$ cat src/rtl/attention_sequencer_pkg.sv
// Shared encodings for the attention sequencer: stage codes (identical to the
// processor mode field) and the sequencer state set.
package attn_pkg;

  localparam int NUM_STAGES = 4;

  typedef enum logic [1:0] {
    QK      = 2'b00,
    SCALE   = 2'b01,
    SOFTMAX = 2'b10,
    VMUL    = 2'b11
  } stage_t;

  typedef enum logic [2:0] {
    S_IDLE      = 3'd0,
    S_FETCH     = 3'd1,
    S_LAUNCH    = 3'd2,
    S_WAIT_PROC = 3'd3,
    S_EMIT      = 3'd4,
    S_DONE      = 3'd5,
    S_ERROR     = 3'd6
  } seq_state_t;

endpackage

$ cat src/rtl/attention_sequencer_watchdog.sv
// Per-pass watchdog: counts cycles spent waiting on the processor and flags
// expiry on the cycle the count would reach TIMEOUT-1.
module seq_watchdog #(
  parameter int TIMEOUT = 1024
) (
  input  logic clk,
  input  logic rst_n,
  input  logic i_clr,
  input  logic i_en,
  output logic o_expired
);

  localparam int CW = $clog2(TIMEOUT) + 1;

  logic [CW-1:0] r_count;
  logic          w_hit;

  // r_count holds (cycles in wait - 1), so the compare is against TIMEOUT-2
  assign w_hit     = (r_count == CW'(TIMEOUT - 2));
  assign o_expired = i_en && w_hit;

  always_ff @(posedge clk or negedge rst_n) begin
    if (!rst_n) begin
      r_count <= '0;
    end else if (i_clr) begin
      r_count <= '0;
    end else if (i_en && !w_hit) begin
      r_count <= r_count + {{(CW-1){1'b0}}, 1'b1};
    end
  end

endmodule

$ cat src/rtl/attention_sequencer.sv
// Runs the four attention stages (QK, scale, softmax, V) per row through the
// shared processor, chaining each stage result into the next stage's operand A.
module attention_sequencer
  import attn_pkg::*;
#(
  parameter int DATA_WIDTH  = 16,
  parameter int MATRIX_SIZE = 16,
  parameter int ROW_W       = 8,
  parameter int TIMEOUT     = 1024
) (
  input  logic                              clk,
  input  logic                              rst_n,
  input  logic                              cmd_start,
  input  logic [ROW_W-1:0]                  cmd_rows,
  input  logic                              cmd_abort,
  output logic                              busy,
  output logic                              cmd_done,
  output logic                              cmd_error,
  output logic                              opnd_req,
  output logic [ROW_W-1:0]                  opnd_row,
  output logic [1:0]                        opnd_stage,
  input  logic                              opnd_valid,
  input  logic [DATA_WIDTH*MATRIX_SIZE-1:0] opnd_a,
  input  logic [DATA_WIDTH*MATRIX_SIZE-1:0] opnd_b,
  output logic                              proc_start,
  output logic [1:0]                        proc_mode,
  output logic [DATA_WIDTH*MATRIX_SIZE-1:0] proc_a,
  output logic [DATA_WIDTH*MATRIX_SIZE-1:0] proc_b,
  input  logic [DATA_WIDTH*MATRIX_SIZE-1:0] proc_data,
  input  logic                              proc_done,
  output logic                              res_valid,
  input  logic                              res_ready,
  output logic [ROW_W-1:0]                  res_row,
  output logic [DATA_WIDTH*MATRIX_SIZE-1:0] res_data
);

  localparam int VEC_W = DATA_WIDTH * MATRIX_SIZE;

  seq_state_t       r_state;
  seq_state_t       w_next;
  stage_t           r_stage;
  stage_t           r_mode;
  logic [ROW_W-1:0] r_row;
  logic [ROW_W-1:0] r_rows;
  logic [ROW_W-1:0] r_res_row;
  logic [VEC_W-1:0] r_proc_a;
  logic [VEC_W-1:0] r_proc_b;
  logic [VEC_W-1:0] r_res_data;
  logic             r_cmd_done;
  logic             r_cmd_error;
  logic [ROW_W:0]   w_row_inc;
  logic             w_last;
  logic             w_expired;

  seq_watchdog #(
    .TIMEOUT (TIMEOUT)
  ) u_watchdog (
    .clk       (clk),
    .rst_n     (rst_n),
    .i_clr     (r_state == S_LAUNCH),
    .i_en      (r_state == S_WAIT_PROC),
    .o_expired (w_expired)
  );

  // Extra bit keeps the last-row compare exact even when rows = 2^ROW_W-1
  assign w_row_inc = {1'b0, r_row} + {{ROW_W{1'b0}}, 1'b1};
  assign w_last    = (w_row_inc == {1'b0, r_rows});

  always_comb begin
    w_next = r_state;
    case (r_state)
      S_IDLE:      if (cmd_start) w_next = (cmd_rows == '0) ? S_DONE : S_FETCH;
      S_FETCH:     if (opnd_valid) w_next = S_LAUNCH;
      S_LAUNCH:    w_next = S_WAIT_PROC;
      S_WAIT_PROC: begin
        if (proc_done)      w_next = (r_stage == VMUL) ? S_EMIT : S_FETCH;
        else if (w_expired) w_next = S_ERROR;
      end
      S_EMIT:      if (res_ready) w_next = w_last ? S_DONE : S_FETCH;
      S_DONE:      w_next = S_IDLE;
      S_ERROR:     w_next = S_IDLE;
      default:     w_next = S_IDLE;
    endcase
    if (cmd_abort && (r_state == S_FETCH || r_state == S_LAUNCH ||
                      r_state == S_WAIT_PROC || r_state == S_EMIT)) begin
      w_next = S_IDLE;
    end
  end

  always_ff @(posedge clk or negedge rst_n) begin
    if (!rst_n) begin
      r_state     <= S_IDLE;
      r_stage     <= QK;
      r_mode      <= QK;
      r_row       <= '0;
      r_rows      <= '0;
      r_res_row   <= '0;
      r_proc_a    <= '0;
      r_proc_b    <= '0;
      r_res_data  <= '0;
      r_cmd_done  <= 1'b0;
      r_cmd_error <= 1'b0;
    end else begin
      r_state    <= w_next;
      r_cmd_done <= (r_state == S_DONE);
      case (r_state)
        S_IDLE: begin
          if (cmd_start) begin
            r_rows      <= cmd_rows;
            r_row       <= '0;
            r_stage     <= QK;
            r_cmd_error <= 1'b0;
          end
        end
        S_FETCH: begin
          // proc_mode is loaded on entry to LAUNCH and otherwise held
          if (opnd_valid && !cmd_abort) begin
            r_proc_b <= opnd_b;
            if (r_stage == QK) r_proc_a <= opnd_a;
            r_mode <= r_stage;
          end
        end
        S_WAIT_PROC: begin
          if (!cmd_abort) begin
            if (proc_done) begin
              if (r_stage != VMUL) begin
                r_proc_a <= proc_data;
                r_stage  <= stage_t'(r_stage + 2'd1);
              end else begin
                r_res_data <= proc_data;
                r_res_row  <= r_row;
              end
            end else if (w_expired) begin
              r_cmd_error <= 1'b1;
            end
          end
        end
        S_EMIT: begin
          if (res_ready && !cmd_abort && !w_last) begin
            r_row   <= w_row_inc[ROW_W-1:0];
            r_stage <= QK;
          end
        end
        default: ;
      endcase
    end
  end

  assign busy       = (r_state != S_IDLE);
  assign cmd_done   = r_cmd_done;
  assign cmd_error  = r_cmd_error;
  assign opnd_req   = (r_state == S_FETCH);
  assign opnd_row   = r_row;
  assign opnd_stage = r_stage;
  assign proc_start = (r_state == S_LAUNCH);
  assign proc_mode  = r_mode;
  assign proc_a     = r_proc_a;
  assign proc_b     = r_proc_b;
  assign res_valid  = (r_state == S_EMIT);
  assign res_row    = r_res_row;
  assign res_data   = r_res_data;

endmodule

$ cat config.mk
export PLATFORM = asap7
export DESIGN_NAME = attention_sequencer
export DESIGN_NICKNAME = d
export VERILOG_FILES = /design/src/rtl/attention_sequencer_pkg.sv /design/src/rtl/attention_sequencer_watchdog.sv /design/src/rtl/attention_sequencer.sv
export SDC_FILE = /design/constraint.sdc
export NUM_CORES = 1
export LEC_CHECK = 0
export ABC_AREA = 0
export BUFFER_PORTS_ARGS = -buffer_cell BUFx2_ASAP7_75t_R
export CAP_MARGIN = 20
export CORE_AREA = 2 2 51.7 51.9
export CORNER = BC
export CTS_CLUSTER_DIAMETER = 25
export DETAILED_ROUTE_END_ITERATION = 8
export DIE_AREA = 0 0 53.7 53.9
export GPL_TIMING_DRIVEN = 1
export SLEW_MARGIN = 20
export SYNTH_ARGS = -nofsm -noshare
export SYNTH_HDL_FRONTEND = slang
export SYNTH_SLANG_ARGS = --single-unit
$ cat constraint.sdc
# times in ps, capacitances in fF
create_clock -name clk -period 470 [get_ports clk]
set_clock_uncertainty 15 [all_clocks]
set_input_delay 47 -clock clk [delete_from_list [all_inputs] [get_ports clk]]
set_output_delay 47 -clock clk [all_outputs]
set_load 5 [all_outputs]
==> metrics.txt, run 1 <==
Final #Nets 9,653; Data required, critical path 518 ps; endpoints failing setup 0; Clock power frac 0.188; CTS max path bufs 3; Max FO, Critical Path between 40 and 50; commonest non-fill, non-tap cell in the layout BUFx2; clk slew on worst S/H paths 18 ps; Die Wd 53.7 microns; final hold violation count 0; wire per inst between 3 and 4 microns; crit end category flip-flop; Tmin final between 300 and 400 ps; DRT antenna net count 0; Tcrit/Tclk final 0.824; top cells by area, synth DFFASRHQNx1 (54%), AO21x1 (12%), AND2x2 (8.1%), INVx1 (6.2%), OA21x2 (4.8%); drt drc 0; DRT Pass-1 Iters 4; CP Class reg2reg; Row Count 184; TritonCTS Buffers between 40 and 50; Achievable Freq 2580 MHz; Hold WC Path Type in2reg; max-cap viol count 0; post-route setup TNS 0 ps; total power per unit cell area 14,700 mW/mm^2; ANT cells 0; status finished, final reports clean; number of global-route vias before repair 49,700; Fill cells 11,000; Worst-Margin Slew 238 ps; synthesized area per cell between 0.1 and 0.15 sq um; Int Power 8.11 mW; cell accounting for the most synthesized area DFFASRHQNx1; register share of total power 0.295; switching pwr 5.50 mW; Root Driver BUFx16f; CP peak stage delay 66 ps; Post-Place Worst Slack 127 ps; routability cong. around 0.74; Clock Latency Late Sink 78 ps; Detail Route M3 WL 14,300 microns; reg2reg setup slack approximately 83 ps; core area about 0.0025 sq mm; CTS tree done; H-tree levels 2; clk sinks 812; Synth top area share 0.544; Setup Fix Bufs, Post-CTS 0; pin count of the biggest net entering global routing 90; CP bufs+invs 4; Routed WL 30,500 microns; Initial Util 0.230; first-pass GRT wire length slightly below 40,000 microns; count of different cell masters after synthesis 39; crit start category flip-flop; worst reg2reg path depth 8; full die area 0.00289 sq mm; critical path arrival 436 ps; Iteration-0 DRC Markers 1,355; Hold-fix buffers, CTS 1,377; Hold Path Sink res_data[225]$_DFFE_PN0P_; Hold Startpoint proc_data[225]; gr usage total 0.116; Mapped Cells 4,124; DR vias 62,800; Worst Hold Path Cells 5; M2 Routed Length a little over 8000 microns; worst r2r src r_state[1]$_DFFE_PN0P_; Critical Path Most Common Cell BUFx2; Synth Cell Area 566 sq um; Via density approximately 6.7; fin. max-slew vios 0; crit-path cells INVx1, OR4x1, NOR2x2, BUFx3, AND2x2, BUFx2, AO21x1, BUFx2; area grow syn2layout 63.8%; Critical R2R Capture proc_b[241]$_DFFE_PN0P_; most frequent cells in the layout BUFx2 (4,073), DFFASRHQNx1 (812), TIEHIx1 (812); register area share after synthesis 0.544; Yosys warnings 1; hold slack final between 2 and 3 ps; P_leak approximately 500 nW; Switching Fraction 0.404; peak supply drop 5550 uV; Die H 53.9 microns; Comb pwr share 0.517; M4 WL around 5300 microns; Slew HR 0.258; HPWL Detailed ~23,000 microns; grt ovf 0; port buffer count 1,576; ratio of cells with drive above 1 in the final layout 0.571; PnR worst setup slack 82.5 ps; synthesized flop and latch total just over 800; RSZ-0062 raised after global routing no; critical path's top delay family simple AND/OR/NAND/NOR gates; io pins 1,577; CP max stage cell DFFASRHQNx1
==> worst reg2reg max path, stage delays in order (launching register included) <==
cell and delay (ps):
DFFASRHQNx1 66, INVx1 25, OR4x1 44, NOR2x2 43, BUFx3 100, AND2x2 42, BUFx2 13, AO21x1 12
BUFx2 14
==> per-layer routing <==
layer  track usage  part of all wire  up-vias
M7               0           0.00069        -
M6               0           0.00072        4
M5          0.0638             0.084       28
M4          0.0722              0.17     1315
M3           0.226              0.47     6853
M2           0.211              0.27    33100
M1               -                 -    21500
==> kinds of logic (layout without fill, tap and decap cells) <==
family          count (synthesis)  count (layout)  share of synthesized area
xor+xnor                       19              19                    0.00541
compound gates               1083            1083                      0.176
other cells                     1             812                  0.0000773
fa+ha+maj                       1               1                   0.000232
buf+inv                      1075            5045                     0.0981
simple gates                 1133            1133                      0.176
flops                         812             812                      0.544
==> state kept, by name (all words and copies together), names as in the netlist <==
name / flops
cmd_error: 1
cmd_done: 1
res_row: 8
res_data: 256
proc_b: 256
r_rows: 8
u_watchdog.r_count: 11
proc_a: 256
opnd_stage: 2
proc_mode: 2
r_state: 3
opnd_row: 8
==> power groups by stage <==
stage                     combinational [mW]  clock [mW]  sequential, mW
after floorplan                         4.01           0            3.98
after global placement                  5.89           0            4.05
after detailed placement                5.91           0            4.05
after CTS                               6.71        2.57            4.00
after global routing                    7.28        2.64            4.05
final                                   7.03        2.56            4.02
==> through the flow <==
stage	instances	area, sq um	util	power (mW)
after floorplan	4935	602	-	7.99
after global placement	6785	719	0.292	9.94
after detailed placement	6786	719	0.292	9.96
after CTS	8247	845	0.343	13.3
after global routing	9366	927	0.376	14.0
final	9366	927	0.376	13.6
==> final cells by class <==
cell class / count / area (sq um) / share of cell area
tie: 812 / 35.5 / 0.0383
sequential: 812 / 308 / 0.332
multi-input combinational: 2236 / 203 / 0.219
timing repair buffer: 4157 / 306 / 0.330
inverter: 804 / 35.2 / 0.0379
tap: 461 / 13.4 / 0.0145
clock buffer: 63 / 23.3 / 0.0251
clock inverter: 21 / 2.58 / 0.00278
==> synthesized netlist by cell type, drive strengths merged <==
master     instances
OA22               1
OA21             269
AO31               1
DFFASRHQN        812
INV              804
NOR2              14
AND2             524
OR5                2
AND3             271
MAJ                1
OAI21              5
NOR3               1
NAND2            277
AOI211             1
OAI22              4
AO22               1
XNOR2             11
AO221              1
BUF              271
OR2                4
AND5               1
XOR2               8
AOI221             1
AOI22              1
OR3               20
OA211              6
AO21             792
TIEHI              1
OR4               11
AND4               8
==> how the worst max path moves through the flow <==
stage                     cells past startpoint                     from  slack (ps)                 endpoint
after CTS                                     8   r_state[1]$_DFFE_PN0P_         111   proc_b[21]$_DFFE_PN0P_
after floorplan                               8  opnd_row[2]$_DFFE_PN0P_         184  opnd_row[5]$_DFFE_PN0P_
after global placement                        8   r_state[1]$_DFFE_PN0P_         134  proc_a[114]$_DFFE_PN0P_
after global routing                          8   r_state[1]$_DFFE_PN0P_          74  proc_b[241]$_DFFE_PN0P_
after detailed placement                      7   r_state[1]$_DFFE_PN0P_         127  proc_a[146]$_DFFE_PN0P_
final                                         8   r_state[1]$_DFFE_PN0P_          83  proc_b[241]$_DFFE_PN0P_
No activity file was read; power rests on OpenSTA's default activity.
==> run 2: changes to the inputs <==
--- a/config.mk
+++ b/config.mk
@@ -8,11 +8,11 @@
 export ABC_AREA = 0
 export BUFFER_PORTS_ARGS = -buffer_cell BUFx2_ASAP7_75t_R
 export CAP_MARGIN = 20
-export CORE_AREA = 2 2 51.7 51.9
+export CORE_AREA = 2 2 51.6 51.8
 export CORNER = BC
 export CTS_CLUSTER_DIAMETER = 25
 export DETAILED_ROUTE_END_ITERATION = 8
-export DIE_AREA = 0 0 53.7 53.9
+export DIE_AREA = 0 0 53.6 53.8
 export GPL_TIMING_DRIVEN = 1
 export SLEW_MARGIN = 20
 export SYNTH_ARGS = -nofsm -noshare
==> constraint.sdc (replaced) <==
# times in ps, capacitances in fF
create_clock -name clk -period 330 [get_ports clk]
set_clock_uncertainty 15 [all_clocks]
set_input_delay 33 -clock clk [delete_from_list [all_inputs] [get_ports clk]]
set_output_delay 33 -clock clk [all_outputs]
set_load 5 [all_outputs]
==> metrics.txt, run 2 (synthesis gave the netlist of run 1 again) <==
status finished, violations left (was finished, final reports clean); violated checks negative setup slack; Critical Path Most Common Cell BUFx2 (unchanged); H-tree levels 2 (unchanged); clk sinks 812 (unchanged); DRT antenna net count 0 (unchanged); Data required, critical path 387 ps (was 518 ps); worst reg2reg path depth 8 (unchanged); crit end category flip-flop (unchanged); HPWL Detailed 23,000 microns (was 23,400 microns); Achievable Freq 2700 MHz (was 2580 MHz); most frequent cells in the layout BUFx2 (4,625), DFFASRHQNx1 (812), TIEHIx1 (812) (was BUFx2 (4,073), DFFASRHQNx1 (812), TIEHIx1 (812)); CTS max path bufs 3 (unchanged); total power per unit cell area 20,500 mW/mm^2 (was 14,700 mW/mm^2); full die area 0.00288 sq mm (was 0.00289 sq mm); peak supply drop 9930 uV (was 5550 uV); area grow syn2layout 72.2% (was 63.8%); final hold violation count 0 (unchanged); clk slew on worst S/H paths 21 ps (was 18 ps); Tcrit/Tclk final 1.12 (was 0.824); routability cong. 0.707 (was 0.740); Iteration-0 DRC Markers 1,480 (was 1,355); critical path arrival 427 ps (was 436 ps); Routed WL 30,500 microns (about the same); Overall Power 19.9 mW (was 13.6 mW); DR vias 66,200 (was 62,800); Die H 53.8 microns (was 53.9 microns); Die Wd 53.6 microns (was 53.7 microns); P_leak 542 nW (was 498 nW); M3 Track Usage GR 0.227 (was 0.226); Worst-Margin Slew 243 ps (was 238 ps); ratio of cells with drive above 1 in the final layout 0.599 (was 0.571); TritonCTS Buffers 46 (was 47); Cell Area, Placed 725 sq um (was 719 sq um); Worst Hold Path Cells 7 (was 5); crit-path cells BUFx3, BUFx6f, BUFx12f, AND3x4, AO21x1, BUFx2, OA21x2, BUFx2 (was INVx1, OR4x1, NOR2x2, BUFx3, AND2x2, BUFx2, AO21x1, BUFx2); gr busiest metal M3 (unchanged); Initial Util 0.231 (was 0.230); Post-Place Worst Slack 22.7 ps (was 127 ps); RSZ-0062 raised after global routing yes (was no); number of global-route vias before repair 49,700 (about the same); CP max stage cell DFFASRHQNx1 (unchanged); Via density 6.64 (was 6.70); Clock Latency Late Sink 77 ps (was 78 ps); commonest non-fill, non-tap cell in the layout BUFx2 (unchanged); hold slack final 4.20 ps (was 2.80 ps); first-pass GRT wire length 38,200 microns (was 38,700 microns); wire per inst 3.06 microns (was 3.25 microns); grt ovf 0 (unchanged); CP peak stage delay 47 ps (was 66 ps); crit start category flip-flop (unchanged); Hold WC Path Type in2reg (unchanged); PnR worst setup slack -40.1 ps (was 82.5 ps); M2 Use GR 0.205 (was 0.211); port buffer count 1,576 (unchanged); Root Driver BUFx16f (unchanged); core area 0.00245 sq mm (was 0.00247 sq mm); fin. max-slew vios 0 (unchanged); fin util 0.399 (was 0.376); Tmin final 370 ps (was 387 ps); io pins 1,577 (unchanged); ANT cells 0 (unchanged); fin area 975 sq um (was 927 sq um); Final #Nets 10,300 (was 9,653); drt drc 0 (unchanged); Slew HR 0.240 (was 0.258); max-cap viol count 0 (unchanged); pin count of the biggest net entering global routing 90 (unchanged); Row Count 183 (was 184); Max FO, Critical Path 58 (was 45); endpoints failing setup 118 (was 0); CTS tree done (unchanged); CP Class reg2reg (unchanged); gr usage total 0.114 (was 0.116); Global Route M4 Usage 0.0722 (about the same); DRT Pass-1 Iters 5 (was 4)
==> run 2: changes by cell type in the layout (fill, tap and decap cells not counted), sizes merged <==
cell,delta
BUF,+606
CKINVDC,-1
==> run 2: path summary, 6_finish.rpt <==
| check | slack [ps] | endpoint | startpoint |
|---|---|---|---|
| min | 4 | proc_b[212]$_DFFE_PN0P_ | opnd_b[212] |
| min in group asynchronous | 15 | proc_a[179]$_DFFE_PN0P_ | rst_n |
| min reg2reg | 27 | opnd_stage[1]$_DFFE_PN0P_ | opnd_stage[1]$_DFFE_PN0P_ |
| max reg2reg | -40 | proc_a[49]$_DFFE_PN0P_ | r_state[2]$_DFFE_PN0P_ |
| max | -40 | proc_a[49]$_DFFE_PN0P_ | r_state[2]$_DFFE_PN0P_ |
| max in group asynchronous | 191 | u_watchdog.r_count[9]$_DFFE_PN0P_ | rst_n |
==> run 2: critical path: cells and delay by family (launching register included) <==
kind | cells | cell delay, ps
buffers and inverters | 5 | 119
DFF | 1 | 47
and+or+nand+nor | 1 | 39
AOI/OAI and AO/OA | 2 | 34
==> run 2: power by group <==
group | internal [mW] | switching [mW]
Combinational | 4.83 | 5.76
Sequential | 5.00 | 0.725
Clock | 2.16 | 1.47
==> run 2: routing by layer <==
metal	routed length, microns	share of wire
M6	18	0.00059
M5	2460	0.080
M4	5270	0.17
M7	54	0.0018
M2	8130	0.27
M3	14600	0.48
==> run 2: layout make-up <==
type / count / area (sq um)
inverters: 804 / 35.2
flip-flops and latches: 812 / 308
fillers: 10900 / 1470
clock inverters: 20 / 2.23
clock buffers: 65 / 23.4
tie cells: 812 / 35.5
well taps: 458 / 13.4
repair buffers: 4761 / 354
multi-input cells: 2236 / 203
==> run 2: through the flow <==
stage / TNS (ps) / instances
6_report: -1768 / 9968
5_1_grt: -114 / 9968
4_1_cts: 0 / 8298
3_5_place_dp: 0 / 6826
3_3_place_gp: 0 / 6826
2_1_floorplan: 0 / 4935
==> run 2: timing repair <==
| action | 4_1_cts | 5_1_grt |
|---|---|---|
| pin swaps | 0 | 3 |
| hold buffers | 1385 | 1662 |
| endpoints found under the hold margin | 892 | 493 |
| setup buffers | 3 | 5 |
| gates cloned | 0 | 1 |
| setup endpoints to repair | 2 | 57 |
==> run 3: changes to the inputs <==
--- a/config.mk
+++ b/config.mk
@@ -8,12 +8,15 @@
 export ABC_AREA = 0
 export BUFFER_PORTS_ARGS = -buffer_cell BUFx2_ASAP7_75t_R
 export CAP_MARGIN = 20
-export CORE_AREA = 2 2 51.6 51.8
+export CELL_PAD_IN_SITES_DETAIL_PLACEMENT = 0
+export CELL_PAD_IN_SITES_GLOBAL_PLACEMENT = 1
+export CORE_AREA = 2 2 52.4 52.6
 export CORNER = BC
 export CTS_CLUSTER_DIAMETER = 25
 export DETAILED_ROUTE_END_ITERATION = 8
-export DIE_AREA = 0 0 53.6 53.8
+export DIE_AREA = 0 0 54.4 54.6
 export GPL_TIMING_DRIVEN = 1
+export PLACE_DENSITY_LB_ADDON = 0.1
 export SLEW_MARGIN = 20
 export SYNTH_ARGS = -nofsm -noshare
 export SYNTH_HDL_FRONTEND = slang
==> metrics.txt, run 3 (synthesis gave the netlist of run 1 again) <==
status finished, final reports clean (was finished, violations left); full die area 0.00297 sq mm (was 0.00288 sq mm); pin count of the biggest net entering global routing 82 (was 90); Cell Area, Placed 729 sq um (was 725 sq um); Max FO, Critical Path 81 (was 58); TritonCTS Buffers 50 (was 46); Hold WC Path Type in2reg (unchanged); critical path arrival 383 ps (was 427 ps); hold slack final 2.34 ps (was 4.20 ps); total power per unit cell area 20,300 mW/mm^2 (was 20,500 mW/mm^2); Worst-Margin Slew 210 ps (was 243 ps); DRT Pass-1 Iters 4 (was 5); Root Driver BUFx16f (unchanged); commonest non-fill, non-tap cell in the layout BUFx2 (unchanged); CTS max path bufs 3 (unchanged); fin area 984 sq um (was 975 sq um); Die Wd 54.4 microns (was 53.6 microns); P_leak 548 nW (was 542 nW); ANT cells 0 (unchanged); crit end category flip-flop (unchanged); Slew HR 0.344 (was 0.240); Iteration-0 DRC Markers 928 (was 1,480); H-tree levels 2 (unchanged); M2 Routed Length 10,300 microns (was 8130 microns); gr usage total 0.110 (was 0.114); crit start category flip-flop (unchanged); routability cong. 0.615 (was 0.707); final hold violation count 0 (unchanged); Data required, critical path 387 ps (about the same); CTS tree done (unchanged); first-pass GRT wire length 37,700 microns (was 38,200 microns); DRT antenna net count 0 (unchanged); M4 WL 3890 microns (was 5270 microns); Detail Route M3 WL 12,800 microns (was 14,600 microns); DR vias 62,700 (was 66,200); grt ovf 0 (unchanged); CP Class reg2reg (unchanged); wire per inst 2.89 microns (was 3.06 microns); Placed Cells 6,946 (was 6,826); Initial Util 0.224 (was 0.231); peak supply drop 6520 uV (was 9930 uV); clk sinks 812 (unchanged); core area 0.00253 sq mm (was 0.00245 sq mm); Achievable Freq 3070 MHz (was 2700 MHz); drt drc 0 (unchanged); most frequent cells in the layout BUFx2 (4,683), DFFASRHQNx1 (812), TIEHIx1 (812) (was BUFx2 (4,625), DFFASRHQNx1 (812), TIEHIx1 (812)); port buffer count 1,576 (unchanged); Die H 54.6 microns (was 53.8 microns); Tcrit/Tclk final 0.988 (was 1.12); Via density 6.18 (was 6.64); area grow syn2layout 73.8% (was 72.2%); Row Count 186 (was 183); endpoints failing setup 0 (was 118); Routed WL 29,300 microns (was 30,500 microns); io pins 1,577 (unchanged); ratio of cells with drive above 1 in the final layout 0.601 (was 0.599); Clock Latency Late Sink 81 ps (was 77 ps); fin. max-slew vios 0 (unchanged); max-cap viol count 0 (unchanged); number of global-route vias before repair 49,000 (was 49,700); Tmin final 326 ps (was 370 ps); post-route insts no fill 10,100 (was 9,968); HPWL Detailed 22,600 microns (was 23,000 microns); Final #Nets 10,300 (about the same); clk slew on worst S/H paths 17 ps (was 21 ps)
-- run 3: routing by layer --
layer,global-route usage,share of wire
M3,0.194,0.44
M5,0.0624,0.079
M2,0.220,0.35
M4,0.0728,0.13
M7,0,0
M6,0.000576,0.00027
-- run 3: where the power goes --
group          switching, mW  internal, mW  total [mW]
Clock                   1.51          2.35        3.86
Sequential             0.697          5.00        5.70
Combinational           5.58          4.80        10.4
-- run 3: what timing repair did --
item,4_1_cts,5_1_grt
hold buffers,1410,1689
hold endpoints to repair,899,511
gates resized for setup,1,9
endpoints found under the setup margin,1,68
pin swaps,0,2
setup buffers,3,8
gates cloned,0,0
-- run 3: cell type report --
cell class / instances / area [sq um]
sequential: 812 / 308
timing repair buffer: 4832 / 359
tie: 812 / 35.5
tap: 560 / 16.3
multi-input combinational: 2236 / 203
clock inverter: 12 / 1.40
fill: 14400 / 1540
inverter: 804 / 35.2
clock buffer: 78 / 25.8
-- run 3: final timing paths --
check	from	slack [ps]	end	cells past startpoint
worst max-delay path	r_state[0]$_DFFE_PN0P_	4	proc_a[101]$_DFFE_PN0P_	9
worst max register to register	r_state[0]$_DFFE_PN0P_	4	proc_a[101]$_DFFE_PN0P_	9
min in group asynchronous	rst_n	20	proc_a[244]$_DFFE_PN0P_	5
worst min register to register	opnd_stage[1]$_DFFE_PN0P_	26	opnd_stage[1]$_DFFE_PN0P_	1
worst min-delay path	opnd_a[25]	2	proc_a[25]$_DFFE_PN0P_	6
max in group asynchronous	rst_n	199	proc_b[86]$_DFFE_PN0P_	6
-- run 3: metrics by stage --
step	setup slack [ps]	setup TNS [ps]	power [mW]	utilization
floorplan	44.1	0	11.4	-
global placement	35.8	0	14.2	0.289
detailed placement	34.7	0	14.2	0.289
CTS	6.09	0	19.1	0.340
global route	-3.05	-20.8	20.6	0.389
finish	4.07	0	19.9	0.389
-- run 3: critical path, cell delays in order, from the launching register on --
cell,delay [ps]
DFFASRHQNx1,46
BUFx3,19
BUFx4f,16
OR3x4,38
BUFx6f,17
BUFx16f,20
AO21x1,40
BUFx2,15
OA21x2,16
BUFx2,13
